**config.mk**
```make
export PLATFORM = ihp-sg13g2
export DESIGN_NAME = i2s_dsd_top
export DESIGN_NICKNAME = d
export VERILOG_FILES = /design/src/rtl/i2s_dsd_pkg.sv /design/src/rtl/i2s_dsd_top_dsm2.sv /design/src/rtl/i2s_dsd_top.sv
export SDC_FILE = /design/constraint.sdc
export NUM_CORES = 1
export LEC_CHECK = 0
export ABC_AREA = 0
export ABC_CLOCK_PERIOD_IN_PS = 3000
export BUFFER_PORTS_ARGS = -buffer_cell sg13g2_buf_2
export CAP_MARGIN = 20
export CORE_MARGIN = 35
export CORE_UTILIZATION = 55
export DETAILED_ROUTE_END_ITERATION = 10
export PLACE_DENSITY = 0.84
export REMOVE_ABC_BUFFERS = 1
export SLEW_MARGIN = 15
export SYNTH_ARGS = -nofsm -noshare
export SYNTH_HDL_FRONTEND = slang
export SYNTH_SLANG_ARGS = --single-unit
```
**constraint.sdc**
```tcl
create_clock -name I2S_BCKorDSDCLK -period 3 [get_ports I2S_BCKorDSDCLK]
set_input_delay 0.3 -clock I2S_BCKorDSDCLK [delete_from_list [all_inputs] [get_ports I2S_BCKorDSDCLK]]
set_output_delay 0.3 -clock I2S_BCKorDSDCLK [all_outputs]
set_load 0.01 [all_outputs]
```
**src/rtl/i2s_dsd_pkg.sv**
```systemverilog
// Shared widths, feedback levels and saturating arithmetic for the I2S-to-DSD path.
package i2s_dsd_pkg;
   localparam int DATA_W = 16;
   localparam int ACC_W  = 24;
   localparam int SUM_W  = ACC_W + 2;

   localparam logic signed [ACC_W-1:0] FB_POS  = ACC_W'(2**(DATA_W-1));
   localparam logic signed [ACC_W-1:0] FB_NEG  = -FB_POS;
   localparam logic signed [ACC_W-1:0] ACC_MAX = {1'b0, {(ACC_W-1){1'b1}}};
   localparam logic signed [ACC_W-1:0] ACC_MIN = {1'b1, {(ACC_W-1){1'b0}}};

   // a + b - c evaluated with two guard bits, then clamped to the accumulator range
   function automatic logic signed [ACC_W-1:0] sat_add3(
      input logic signed [ACC_W-1:0] a,
      input logic signed [ACC_W-1:0] b,
      input logic signed [ACC_W-1:0] c
   );
      logic signed [SUM_W-1:0] s;
      s = SUM_W'(a) + SUM_W'(b) - SUM_W'(c);
      if (s > SUM_W'(ACC_MAX))
         return ACC_MAX;
      else if (s < SUM_W'(ACC_MIN))
         return ACC_MIN;
      else
         return s[ACC_W-1:0];
   endfunction
endpackage

```
**src/rtl/i2s_dsd_top_dsm2.sv**
```systemverilog
// Second-order delta-sigma modulator, one channel. The output bit register lives
// in the top so it can be shared with the bypass path; it is fed back here.
module dsm2_mod
   import i2s_dsd_pkg::*;
(
   input  logic                     clk_i,
   input  logic                     rst_i,
   input  logic                     en_i,
   input  logic signed [DATA_W-1:0] x_i,
   input  logic                     fb_bit_i,
   output logic                     bit_d_o
);
   logic signed [ACC_W-1:0] i1_q, i1_d;
   logic signed [ACC_W-1:0] i2_q, i2_d;
   logic signed [ACC_W-1:0] x_ext;
   logic signed [ACC_W-1:0] fb;

   always_comb begin
      x_ext   = ACC_W'(x_i);
      fb      = fb_bit_i ? FB_POS : FB_NEG;
      bit_d_o = ~i2_q[ACC_W-1];
      i1_d    = '0;
      i2_d    = '0;
      // Both integrators use pre-update values; disabled means held at zero.
      if (en_i) begin
         i1_d = sat_add3(i1_q, x_ext, fb);
         i2_d = sat_add3(i2_q, i1_q, fb);
      end
   end

   always_ff @(posedge clk_i or posedge rst_i) begin
      if (rst_i) begin
         i1_q <= '0;
         i2_q <= '0;
      end else begin
         i1_q <= i1_d;
         i2_q <= i2_d;
      end
   end
endmodule

```
**src/rtl/i2s_dsd_top.sv**
```systemverilog
// I2S receiver feeding two second-order modulators, with a native-DSD bypass
// sharing the same pins. Everything runs on the incoming bit clock.
module i2s_dsd_top
   import i2s_dsd_pkg::*;
(
   input  logic I2S_BCKorDSDCLK,
   input  logic I2S_RST,
   input  logic I2S_LRCKorDSD2,
   input  logic I2S_DATAorDSD1,
   input  logic DSD_ON,
   output logic DSDCLK,
   output logic DSDLEFT,
   output logic DSDRIGHT
);
   logic [DATA_W-1:0] shift_q, shift_d;
   logic [DATA_W-1:0] lat_l_q, lat_l_d;
   logic [DATA_W-1:0] lat_r_q, lat_r_d;
   logic              lr_prev_q;
   logic              dsd_l_q, dsd_l_d;
   logic              dsd_r_q, dsd_r_d;
   logic              mod_l_bit, mod_r_bit;

   assign DSDCLK   = ~I2S_BCKorDSDCLK;
   assign DSDLEFT  = dsd_l_q;
   assign DSDRIGHT = dsd_r_q;

   always_comb begin
      shift_d = {shift_q[DATA_W-2:0], I2S_DATAorDSD1};
      lat_l_d = lat_l_q;
      lat_r_d = lat_r_q;
      // A word-select change marks the bit on this edge as the LSB of the previous slot.
      if (I2S_LRCKorDSD2 != lr_prev_q) begin
         if (!lr_prev_q)
            lat_l_d = shift_d;
         else
            lat_r_d = shift_d;
      end
      dsd_l_d = DSD_ON ? mod_l_bit : I2S_DATAorDSD1;
      dsd_r_d = DSD_ON ? mod_r_bit : I2S_LRCKorDSD2;
   end

   always_ff @(posedge I2S_BCKorDSDCLK or posedge I2S_RST) begin
      if (I2S_RST) begin
         shift_q   <= '0;
         lat_l_q   <= '0;
         lat_r_q   <= '0;
         lr_prev_q <= 1'b0;
         dsd_l_q   <= 1'b0;
         dsd_r_q   <= 1'b0;
      end else begin
         shift_q   <= shift_d;
         lat_l_q   <= lat_l_d;
         lat_r_q   <= lat_r_d;
         lr_prev_q <= I2S_LRCKorDSD2;
         dsd_l_q   <= dsd_l_d;
         dsd_r_q   <= dsd_r_d;
      end
   end

   dsm2_mod u_mod_l (
      .clk_i    (I2S_BCKorDSDCLK),
      .rst_i    (I2S_RST),
      .en_i     (DSD_ON),
      .x_i      ($signed(lat_l_q)),
      .fb_bit_i (dsd_l_q),
      .bit_d_o  (mod_l_bit)
   );

   dsm2_mod u_mod_r (
      .clk_i    (I2S_BCKorDSDCLK),
      .rst_i    (I2S_RST),
      .en_i     (DSD_ON),
      .x_i      ($signed(lat_r_q)),
      .fb_bit_i (dsd_r_q),
      .bit_d_o  (mod_r_bit)
   );
endmodule

```
# Word-level counts from Yosys, hierarchy flattened
# Index checks and enable logic that the tools add are counted.
# word_totals
regBits	146
input_bits	5
output_inout_bits	3
wordCells	49
# op_classes
addsub	8
magnitude_cmp	8
n_eq_ne	1
muxes	16
bitwise	4
n_reduce_logical	2
# ops
operator	count
$mux W24	14
$gt A26 B24 Y1 const B	4
$lt A26 B24 Y1 const B	4
$sub A25 B24 Y26	4
$add A24 B16 Y25	2
$add A24 B24 Y25	2
$not A1 Y1	4
$reduce_and A2 Y1	2
$mux W1	2
$ne A1 B1 Y1	1

# Depth between registers and ports, before layout
# Gate-level depths: netlist of the first run.
# logic_depth
depth_word	6
depth_mapped	21

# By module
# From an unflattened synthesis of the first run, not the netlist that was laid out.
# hier_totals
cells_unflattened	1696
area_unflattened_um2	23332.4
# by_module_without_submodules
module	n_inst	cells_per_inst	area_per_inst_um2
dsm2_mod	2	802	10049.6
i2s_dsd_top	1	92	3233.3

==> results of run 1 <==
logic make-up (layout without fill, tap and decap cells):
| family | Yosys count | in the layout | synth area share (%) |
|---|---|---|---|
| xor+xnor | 221 | 221 | 13.0 |
| mux | 40 | 40 | 2.94 |
| simple gates | 645 | 645 | 22.7 |
| compound gates | 517 | 517 | 21.0 |
| flops | 146 | 146 | 28.9 |
| buf+inv | 307 | 356 | 11.5 |
final timing paths:
check | start | endpoint | cells after the start
min in group asynchronous | I2S_RST | u_mod_l.i1_q[2] | 2
setup reg to reg | u_mod_l.i2_q[8] | u_mod_l.i2_q[8] | 18
setup / recovery | u_mod_l.i2_q[8] | u_mod_l.i2_q[8] | 18
hold reg to reg | shift_q[10] | shift_q[11] | 0
max in group asynchronous | I2S_RST | u_mod_l.i2_q[8] | 5
hold / removal | I2S_LRCKorDSD2 | lr_prev_q | 1
state kept, by name, summed over array words and instances (netlist names):
signal	flops
u_mod_r.i1_q	24
shift_q	15
DSDRIGHT	1
lr_prev_q	1
lat_r_q	16
u_mod_l.i1_q	24
u_mod_r.i2_q	24
lat_l_q	16
DSDLEFT	1
u_mod_l.i2_q	24
worst max-delay path: stages (launching register included):
cell and delay (ps):
dfrbpq_1 270, xor2_1 180, and2_1 130, a221oi_1 200, nor4_1 100, a221oi_1 200
buf_2 140, a221oi_1 100, a221oi_1 180, buf_2 140, a21oi_2 40, nor4_2 200
o21ai_1 130, a22oi_1 130, nand3b_1 120, a221oi_1 220, buf_2 190, buf_8 100
a21o_1 110
per-layer routing:
layer | global-route usage (%) | up-vias | part of all wire, %
Metal1 | - | 6544 | -
Metal2 | 18.2 | 6004 | 52
Metal3 | 10.4 | 646 | 40
Metal4 | 0.206 | 11 | 7.2
Metal5 | 0 | - | 0.11
stage by stage:
step           cells  util (%)  cell area (µm²)  setup WS, ps  TNS [ps]
2_1_floorplan   1639         -            22300          -739    -24650
3_3_place_gp    1814      53.6            23600          45.6         0
3_5_place_dp    1814      53.6            23600          -107      -876
4_1_cts         1879      57.3            25200          2.51         0
5_1_grt         1925      58.4            25700          -155     -3030
6_report        1925      58.4            25700         -7.98     -7.98
synth_stat cells (2+ instances only):
| master | instances |
|---|---|
| buf_1 | 171 |
| nor2_1 | 161 |
| nand4_1 | 25 |
| nor2b_1 | 23 |
| or4_1 | 7 |
| a21oi_1 | 135 |
| nand3_1 | 55 |
| or3_2 | 2 |
| a21oi_2 | 2 |
| dfrbpq_1 | 146 |
| nand2b_1 | 29 |
| xor2_1 | 71 |
| buf_8 | 11 |
| and4_1 | 3 |
| a21o_1 | 54 |
| nor4_1 | 13 |
| a221oi_1 | 38 |
| xnor2_1 | 150 |
| a22oi_1 | 42 |
| or2_1 | 44 |
| inv_1 | 68 |
| o21ai_1 | 246 |
| nand2_1 | 150 |
| nand3b_1 | 9 |
| buf_16 | 11 |
| buf_2 | 34 |
| nor4_2 | 2 |
| and2_1 | 36 |
| or3_1 | 12 |
| nor3_1 | 51 |
| buf_4 | 10 |
| mux2_1 | 39 |
| and3_1 | 13 |
| or2_2 | 4 |
| nor3_2 | 2 |
| nor2_2 | 3 |
layout make-up:
| cell class | count | area [µm²] | area share, % |
|---|---|---|---|
| clock buffers | 50 | 1510 | 5.89 |
| clock inverters | 14 | 76.2 | 0.297 |
| inverters | 69 | 383 | 1.49 |
| multi-input cells | 1423 | 14800 | 57.4 |
| flip-flops and latches | 146 | 7170 | 27.9 |
| repair buffers | 223 | 1800 | 7.00 |
what timing repair did:
action / 4_1_cts / 5_1_grt
pin swaps: 2 / 35
setup buffers: 3 / 46
resized for setup: 2 / 33
endpoints found under the setup margin: 12 / 68
hold buffers: 0 / 0
==> results.sh, run 1 <==
export IMPL_rows=55
export IMPL_grt_start_max_net_pins=17
export IMPL_cap_violations=0
export IMPL_worst_pin_slew_ps=363
export IMPL_die_h_um=282
export IMPL_start_to_end_type_of_the_worst_setup_path="register to register"
export IMPL_placeableCoreArea_um2=44000
export IMPL_detail_route_antenna_nets=0
export IMPL_cts_buf_count=49
export IMPL_h_tree_depth=5
export IMPL_grt_pass1_vias=12100
export IMPL_timing_critical_path_arrival_ps=3250
export IMPL_wl_um=45200
export IMPL_detailroute_wirelength_metal3_um=18300
export IMPL_gr_usage_all_layers_pct=6.99
export IMPL_count_of_final_hold_check_violations=0
export IMPL_num_io_pins=8
export IMPL_reg2reg_slack_ps=-8
export IMPL_syn_instance_count=1876
export IMPL_critical_path_peak_fanout=8
export IMPL_synthToLayoutAreaGrowth_pct=3.98
export IMPL_synth_sequential_area_ratio_pct=28.9
export IMPL_die_area_um2=79500
export IMPL_number_of_antenna_violations_at_the_first_check_in_global_routing=0
export IMPL_timing_hold_worst_class="input port to register"
export IMPL_synth_top_area_share_pct=28.9
export IMPL_drc_errors=0
export IMPL_violations="fanout limit, setup timing"
export IMPL_worst_clock_skew_ps=9.08
export IMPL_synth_cell_area_um2=24700
export IMPL_hold_worst_slack_ps=80.2
export IMPL_finalWorstSetupSlack_ps=-7.98
export IMPL_cp_start_kind="register"
export IMPL_critical_path_endpoint_type="register"
export IMPL_syn_avg_cell_area_um2=13.2
export IMPL_fmax_mhz=332
export IMPL_drt_vias_per_instance=6.86
export IMPL_rsz0062_at_grt="true"
export IMPL_drt_pass1_iterations=5
export IMPL_ys_seq_elements=146
export IMPL_detailedPlacementHpwl_um=33100
export IMPL_tapcell_inserted=0
export IMPL_layout_min_cycle_time_ps=3010
export IMPL_routedLengthmetal2_um=23600
export IMPL_maxSlewHeadroom_pct=85.5
export IMPL_cts_root_buf="buf_8"
export IMPL_most_used_cells_in_the_layout_excluding_fill_and_tap_cells="246 x o21ai_1, 183 x buf_1, 159 x nor2_1, 150 x xnor2_1, 149 x nand2_1"
export IMPL_drv_fanout=1
export IMPL_detail_route_wl_per_cell_um=23.5
export IMPL_layout_cells_most_common="o21ai_1"
export IMPL_netlist_top_cells_area="dfrbpq_1 29%, o21ai_1 9.0%, xnor2_1 8.8%"
export IMPL_fill_cells=2267
export IMPL_initialDrtViolationCount=783
export IMPL_synth_lib_cells_used_distinct=40
export IMPL_clk_transition_reported_paths_ps=30
export IMPL_layout_nets=1919
export IMPL_netlist_top_cell_by_area="dfrbpq_1"
export IMPL_placement_io_buffers=7
export IMPL_worstPathRequired_ps=3240
export IMPL_status="finished, violations left"
export IMPL_chipWidth_um=282
export IMPL_grt_pass1_wl_um=71300
export IMPL_finalWeightedCongestion=0.485
export IMPL_cts_buffer_depth=3
export IMPL_synth_ff_type="dfrbpq_1"
export IMPL_cts_tree="built"
export IMPL_finalMaxSlewViolations=0
export IMPL_finalCritPeriodShare_pct=100
export IMPL_yosysWarningCount=1
export IMPL_global_route_overflow_total=0
export IMPL_n_antenna_cell=0
export IMPL_initial_core_util_pct=56.1
export IMPL_layout_drive_gt1_share_pct=6.44
export IMPL_via_count=13200
export IMPL_worst_skew_pair_late_latency_ps=370
export IMPL_route_metal4_wl_um=3240
export IMPL_setup_violations=1
Power of run 1 is left out: the tool's default activity adds up to more than one toggle a clock period on the data nets, which glitch-free logic cannot reach.
==> run 2: changes to the inputs <==
==> constraint.sdc (replaced) <==
create_clock -name I2S_BCKorDSDCLK -period 3 [get_ports I2S_BCKorDSDCLK]
set_input_delay 0.6 -clock I2S_BCKorDSDCLK [delete_from_list [all_inputs] [get_ports I2S_BCKorDSDCLK]]
set_output_delay 0.6 -clock I2S_BCKorDSDCLK [all_outputs]
set_load 0.01 [all_outputs]
==> run 2 against run 1 <==
The flow finishes with violations (fanout limit); utilization is 0.56 points lower; wire length is 0.62% higher; flip-flop and latch count stayed put; design area is 0.97% lower; register-to-register slack better by 110 ps; die area stayed put; via count is 1.0% lower; final cell count is 0.94% lower; worst hold slack better by 140 ps; non-clock buffer count is 18 lower; critical path depth is 2 higher; clock skew hardly changed; critical path type unchanged; highest routed layer unchanged.
==> results.sh, run 2 (synthesis gave the netlist of run 1 again) <==
export IMPL_min_path_cells=0
export IMPL_initial_core_util_pct=56.1
export IMPL_setup_violations=0
export IMPL_via_count=13100
export IMPL_grt_pass1_vias=12200
export IMPL_detail_route_antenna_nets=0
export IMPL_grt_start_max_net_pins=17
export IMPL_fmax_mhz=345
export IMPL_placement_cell_area_um2=23600
export IMPL_die_area_um2=79500
export IMPL_layout_core_utilization_pct=57.8
export IMPL_clk_transition_reported_paths_ps=30
export IMPL_worst_skew_pair_late_latency_ps=370
export IMPL_h_tree_depth=5
export IMPL_chipWidth_um=282
export IMPL_slowest_stage="dfrbpq_2"
export IMPL_global_route_overflow_total=0
export IMPL_cts_root_buf="buf_8"
export IMPL_critical_path_reg2reg_endpoint="u_mod_l.i2_q[13]"
export IMPL_hold_path_origin="shift_q[9]"
export IMPL_cts_buffer_depth=3
export IMPL_drv_fanout=1
export IMPL_layout_nets=1901
export IMPL_worst_pin_slew_ps=352
export IMPL_layout_drive_gt1_share_pct=5.56
export IMPL_cp_start_kind="register"
export IMPL_cp_top_family="compound AO/OA/AOI/OAI gates"
export IMPL_wl_um=45500
export IMPL_tapcell_inserted=0
export IMPL_finalWeightedCongestion=0.482
export IMPL_number_of_antenna_violations_at_the_first_check_in_global_routing=0
export IMPL_layout_min_cycle_time_ps=2900
export IMPL_worst_clock_skew_ps=8.93
export IMPL_layout_cells_most_common="o21ai_1"
export IMPL_reg2reg_slack_ps=100
export IMPL_drt_vias_per_instance=6.85
export IMPL_synthToLayoutAreaGrowth_pct=2.97
export IMPL_count_of_final_hold_check_violations=0
export IMPL_placeableCoreArea_um2=44000
export IMPL_critical_path_endpoint_type="register"
export IMPL_n_antenna_cell=0
export IMPL_cap_violations=0
export IMPL_initialDrtViolationCount=945
export IMPL_gr_usage_all_layers_pct=7.20
export IMPL_die_h_um=282
export IMPL_path_buf_inv=6
export IMPL_start_to_end_type_of_the_worst_setup_path="register to register"
export IMPL_worstPathRequired_ps=3260
export IMPL_crit_start="u_mod_l.i2_q[10]"
export IMPL_placement_io_buffers=7
export IMPL_layout_cell_area_non_filler_um2=25400
export IMPL_crit_top_cell="a221oi_1"
export IMPL_status="finished, violations left"
export IMPL_violations="fanout limit"
export IMPL_critical_path_peak_fanout=7
export IMPL_hold_worst_slack_ps=218
export IMPL_num_io_pins=8
export IMPL_maxSlewHeadroom_pct=86.0
export IMPL_most_used_cells_in_the_layout_excluding_fill_and_tap_cells="246 x o21ai_1, 176 x buf_1, 161 x nor2_1, 150 x xnor2_1, 150 x nand2_1"
export IMPL_cts_tree="built"
export IMPL_cts_buf_count=49
export IMPL_grt_pass1_wl_um=73500
export IMPL_worst_hold_path_endpoint="shift_q[10]"
export IMPL_finalMaxSlewViolations=0
export IMPL_drc_errors=0
export IMPL_critPathMaxStageDelay_ps=230
export IMPL_fill_cells=2324
export IMPL_timing_rr_start="u_mod_l.i2_q[10]"
export IMPL_timing_hold_worst_class="register to register"
export IMPL_ff2ff_path_depth=20
export IMPL_detailedPlacementHpwl_um=34100
export IMPL_finalWorstSetupSlack_ps=97.3
export IMPL_finalCritPeriodShare_pct=96.8
export IMPL_detail_route_wl_per_cell_um=23.8
export IMPL_path_cells="xor2_1 -> buf_1 -> buf_1 -> nor4_1 -> a221oi_1 -> nor4_1 -> a221oi_1 -> buf_2 -> a221oi_1 -> a221oi_1 -> buf_2 -> a21oi_2 -> nor4_2 -> o21ai_1 -> a22oi_1 -> nand3b_1 -> a221oi_1 -> buf_2 -> buf_1 -> a21o_1"
export IMPL_drt_pass1_iterations=4
export IMPL_detailedPlace_worstSlack_ps=-120
export IMPL_timing_critical_path_arrival_ps=3160
export IMPL_rows=55
==> run 2: changes by cell type in the layout (fill, tap and decap cells not counted), sizes merged <==
cell	delta
buf	-18
==> run 2: repair_timing <==
item	CTS	global route
endpoints found under the setup margin	25	68
setup buffers	7	23
pin swaps	4	19
hold buffers	0	0
gates resized for setup	2	15
==> run 2: cell type report <==
class	instances	area (µm²)	area share, %
clock buffers	50	1510	5.95
clock inverters	14	76.2	0.300
inverters	69	383	1.50
multi-input cells	1423	14800	58.0
flip-flops and latches	146	7160	28.1
repair buffers	205	1560	6.14
==> run 2: worst max-delay path by stage <==
| stage | cells after the start | to |
|---|---|---|
| after floorplan | 14 | u_mod_l.i2_q[0] |
| after global placement | 17 | u_mod_l.i2_q[1] |
| after detailed placement | 18 | u_mod_l.i2_q[0] |
| after CTS | 20 | u_mod_l.i2_q[7] |
| after global routing | 16 | u_mod_l.i1_q[20] |
| final | 20 | u_mod_l.i2_q[13] |
==> run 2: through the flow <==
| stage | instances | TNS, ps |
|---|---|---|
| 2_1_floorplan | 1639 | -68050 |
| 3_3_place_gp | 1815 | 0 |
| 3_5_place_dp | 1815 | -1040 |
| 4_1_cts | 1884 | 0 |
| 5_1_grt | 1907 | -519 |
| 6_report | 1907 | 0 |
==> run 2: worst reg2reg max path, stage by stage, from the launching register on <==
cell and delay, ps:
dfrbpq_2 230, xor2_1 140, buf_1 110, buf_1 80, nor4_1 40, a221oi_1 170, nor4_1 110, a221oi_1 150
buf_2 120, a221oi_1 90, a221oi_1 160, buf_2 130, a21oi_2 40, nor4_2 210, o21ai_1 120, a22oi_1 140
nand3b_1 110, a221oi_1 200, buf_2 170, buf_1 130, a21o_1 130
==> run 2: layer usage <==
| layer | routed length (µm) | GRT usage (%) | share of wire (%) | vias up |
|---|---|---|---|---|
| Metal3 | 18400 | 10.5 | 41 | 530 |
| Metal1 | - | - | - | 6519 |
| Metal4 | 2730 | 0.201 | 6.0 | 7 |
| Metal2 | 24300 | 19.0 | 53 | 6012 |
| Metal5 | 28 | 0 | 0.062 | - |
Power of run 2 is left out for the same reason.
==> run 3: changes to the inputs <==
Settings changed: CORE_MARGIN 35 to 20.
==> run 3 against run 2 <==
The run still ends with fanout limit unresolved; non-clock buffer count increased by 9; global-route usage rose by 2.1 points; via count up 0.99%; count of clock-buffer cells in the layout is the same; critical path depth down 1; final cell count up 0.47%; flip-flop and latch count unchanged; utilization grew 0.33 points; wire length shrank 0.24%; critical path type unchanged; largest cell class unchanged.
==> results.sh, run 3 (synthesis gave the netlist of run 1 again) <==
export IMPL_initialDrtViolationCount=926
export IMPL_worst_clock_skew_ps=7.71
export IMPL_clk_transition_reported_paths_ps=20
export IMPL_violations="fanout limit"
export IMPL_layout_min_cycle_time_ps=2920
export IMPL_most_used_cells_in_the_layout_excluding_fill_and_tap_cells="246 x o21ai_1, 180 x buf_1, 160 x nor2_1, 150 x xnor2_1, 147 x nand2_1"
export IMPL_cts_root_buf="buf_8"
export IMPL_n_antenna_cell=0
export IMPL_dp_cells=1816
export IMPL_finalWeightedCongestion=0.482
export IMPL_maxSlewHeadroom_pct=83.3
export IMPL_status="finished, violations left"
export IMPL_ff2ff_path_depth=19
export IMPL_global_route_overflow_total=0
export IMPL_cap_violations=0
export IMPL_layout_drive_gt1_share_pct=6.21
export IMPL_finalCritPeriodShare_pct=97.3
export IMPL_setup_violations=0
export IMPL_tapcell_inserted=0
export IMPL_fmax_mhz=343
export IMPL_finalMaxSlewViolations=0
export IMPL_initial_core_util_pct=56.1
export IMPL_sum_of_negative_setup_slack_ps=0
export IMPL_layout_nets=1910
export IMPL_grt_start_max_net_pins=17
export IMPL_h_tree_depth=5
export IMPL_timing_hold_worst_class="register to register"
export IMPL_grt_pass1_wl_um=73500
export IMPL_die_h_um=252
export IMPL_cts_buffer_depth=3
export IMPL_start_to_end_type_of_the_worst_setup_path="register to register"
export IMPL_layout_cells_most_common="o21ai_1"
export IMPL_drt_pass1_iterations=4
export IMPL_worst_skew_pair_late_latency_ps=370
export IMPL_cts_tree="built"
export IMPL_grt_pass1_vias=12200
export IMPL_synthToLayoutAreaGrowth_pct=3.57
export IMPL_detailedPlacementHpwl_um=33700
export IMPL_die_area_um2=63500
export IMPL_worstPathRequired_ps=3250
export IMPL_detail_route_antenna_nets=0
export IMPL_placement_io_buffers=7
export IMPL_drv_fanout=1
export IMPL_detail_route_wl_per_cell_um=23.7
export IMPL_cp_start_kind="register"
export IMPL_critical_path_endpoint_type="register"
export IMPL_min_path_cells=0
export IMPL_gr_usage_all_layers_pct=9.31
export IMPL_wl_um=45400
export IMPL_drc_errors=0
export IMPL_num_io_pins=8
export IMPL_drt_vias_per_instance=6.89
export IMPL_finalNonFillerCells=1916
export IMPL_rows=55
export IMPL_chipWidth_um=252
export IMPL_timing_critical_path_arrival_ps=3170
export IMPL_via_count=13200
export IMPL_number_of_antenna_violations_at_the_first_check_in_global_routing=0
export IMPL_critical_path_peak_fanout=8
export IMPL_worst_pin_slew_ps=418
export IMPL_cts_buf_count=49
export IMPL_placeableCoreArea_um2=44000
export IMPL_count_of_final_hold_check_violations=0
==> run 3: cell count changes in the layout (fill, tap and decap cells not counted), moves of 3 or more <==
cell / before / now
dfrbpq_1: 144 / 136
nand2_1: 150 / 147
buf_4: 4 / 7
nand2_2: 1 / 4
dfrbpq_2: 2 / 10
a21oi_1: 131 / 135
buf_8: 33 / 36
buf_1: 176 / 180
a21oi_2: 6 / 2
==> run 3: per-layer routing <==
metal	global-route usage (%)	vias up	routed length, µm
Metal5	0	-	36
Metal4	0.152	8	3060
Metal3	13.8	597	18400
Metal2	24.4	6076	23800
Metal1	-	6516	-
==> run 3: stage by stage <==
stage / cell area (µm²) / utilization [%] / setup slack, ps / hold slack, ps
after floorplan: 22300 / - / -739 / 203
after global placement: 23600 / 53.6 / -18.4 / 210
after detailed placement: 23600 / 53.6 / -81.4 / 210
after CTS: 25200 / 57.2 / 0.225 / 217
after global routing: 25600 / 58.1 / -131 / 228
final: 25600 / 58.1 / 80.6 / 216
==> run 3: worst max-delay path, stage by stage (launching register included) <==
cell and delay (ps):
dfrbpq_2 220, xor2_1 240, buf_1 140, buf_1 80, nand4_1 110, nor2b_1 120, a221oi_1 130, buf_2 130
a221oi_1 90, a221oi_1 220, buf_2 160, a21oi_2 40, nor4_2 230, o21ai_1 130, a22oi_1 130, nand3b_1 110
a221oi_1 160, buf_4 170, buf_8 100, a21o_1 100
==> run 3: cell type report <==
class	count	area [µm²]
multi-input cells	1423	14800
clock buffers	50	1510
fillers	2321	18400
repair buffers	214	1700
clock inverters	14	76.2
inverters	69	383
flip-flops and latches	146	7170
==> run 3: worst paths after layout <==
path | start | to | slack, ps
worst max-delay path | u_mod_l.i2_q[8] | u_mod_l.i2_q[8] | 80
worst min-delay path | shift_q[8] | shift_q[9] | 220
worst max register to register | u_mod_l.i2_q[8] | u_mod_l.i2_q[8] | 80
worst min register to register | shift_q[8] | shift_q[9] | 220
max in group asynchronous | I2S_RST | u_mod_r.i1_q[8] | 1720
min in group asynchronous | I2S_RST | shift_q[11] | 730
==> run 3: what timing repair did <==
action,in CTS,in global routing
pin swaps,1,30
resized for setup,2,34
setup buffers,3,35
endpoints found under the setup margin,31,69
endpoints found under the hold margin,0,0
hold buffers,0,0
Power of run 3 is left out for the same reason.
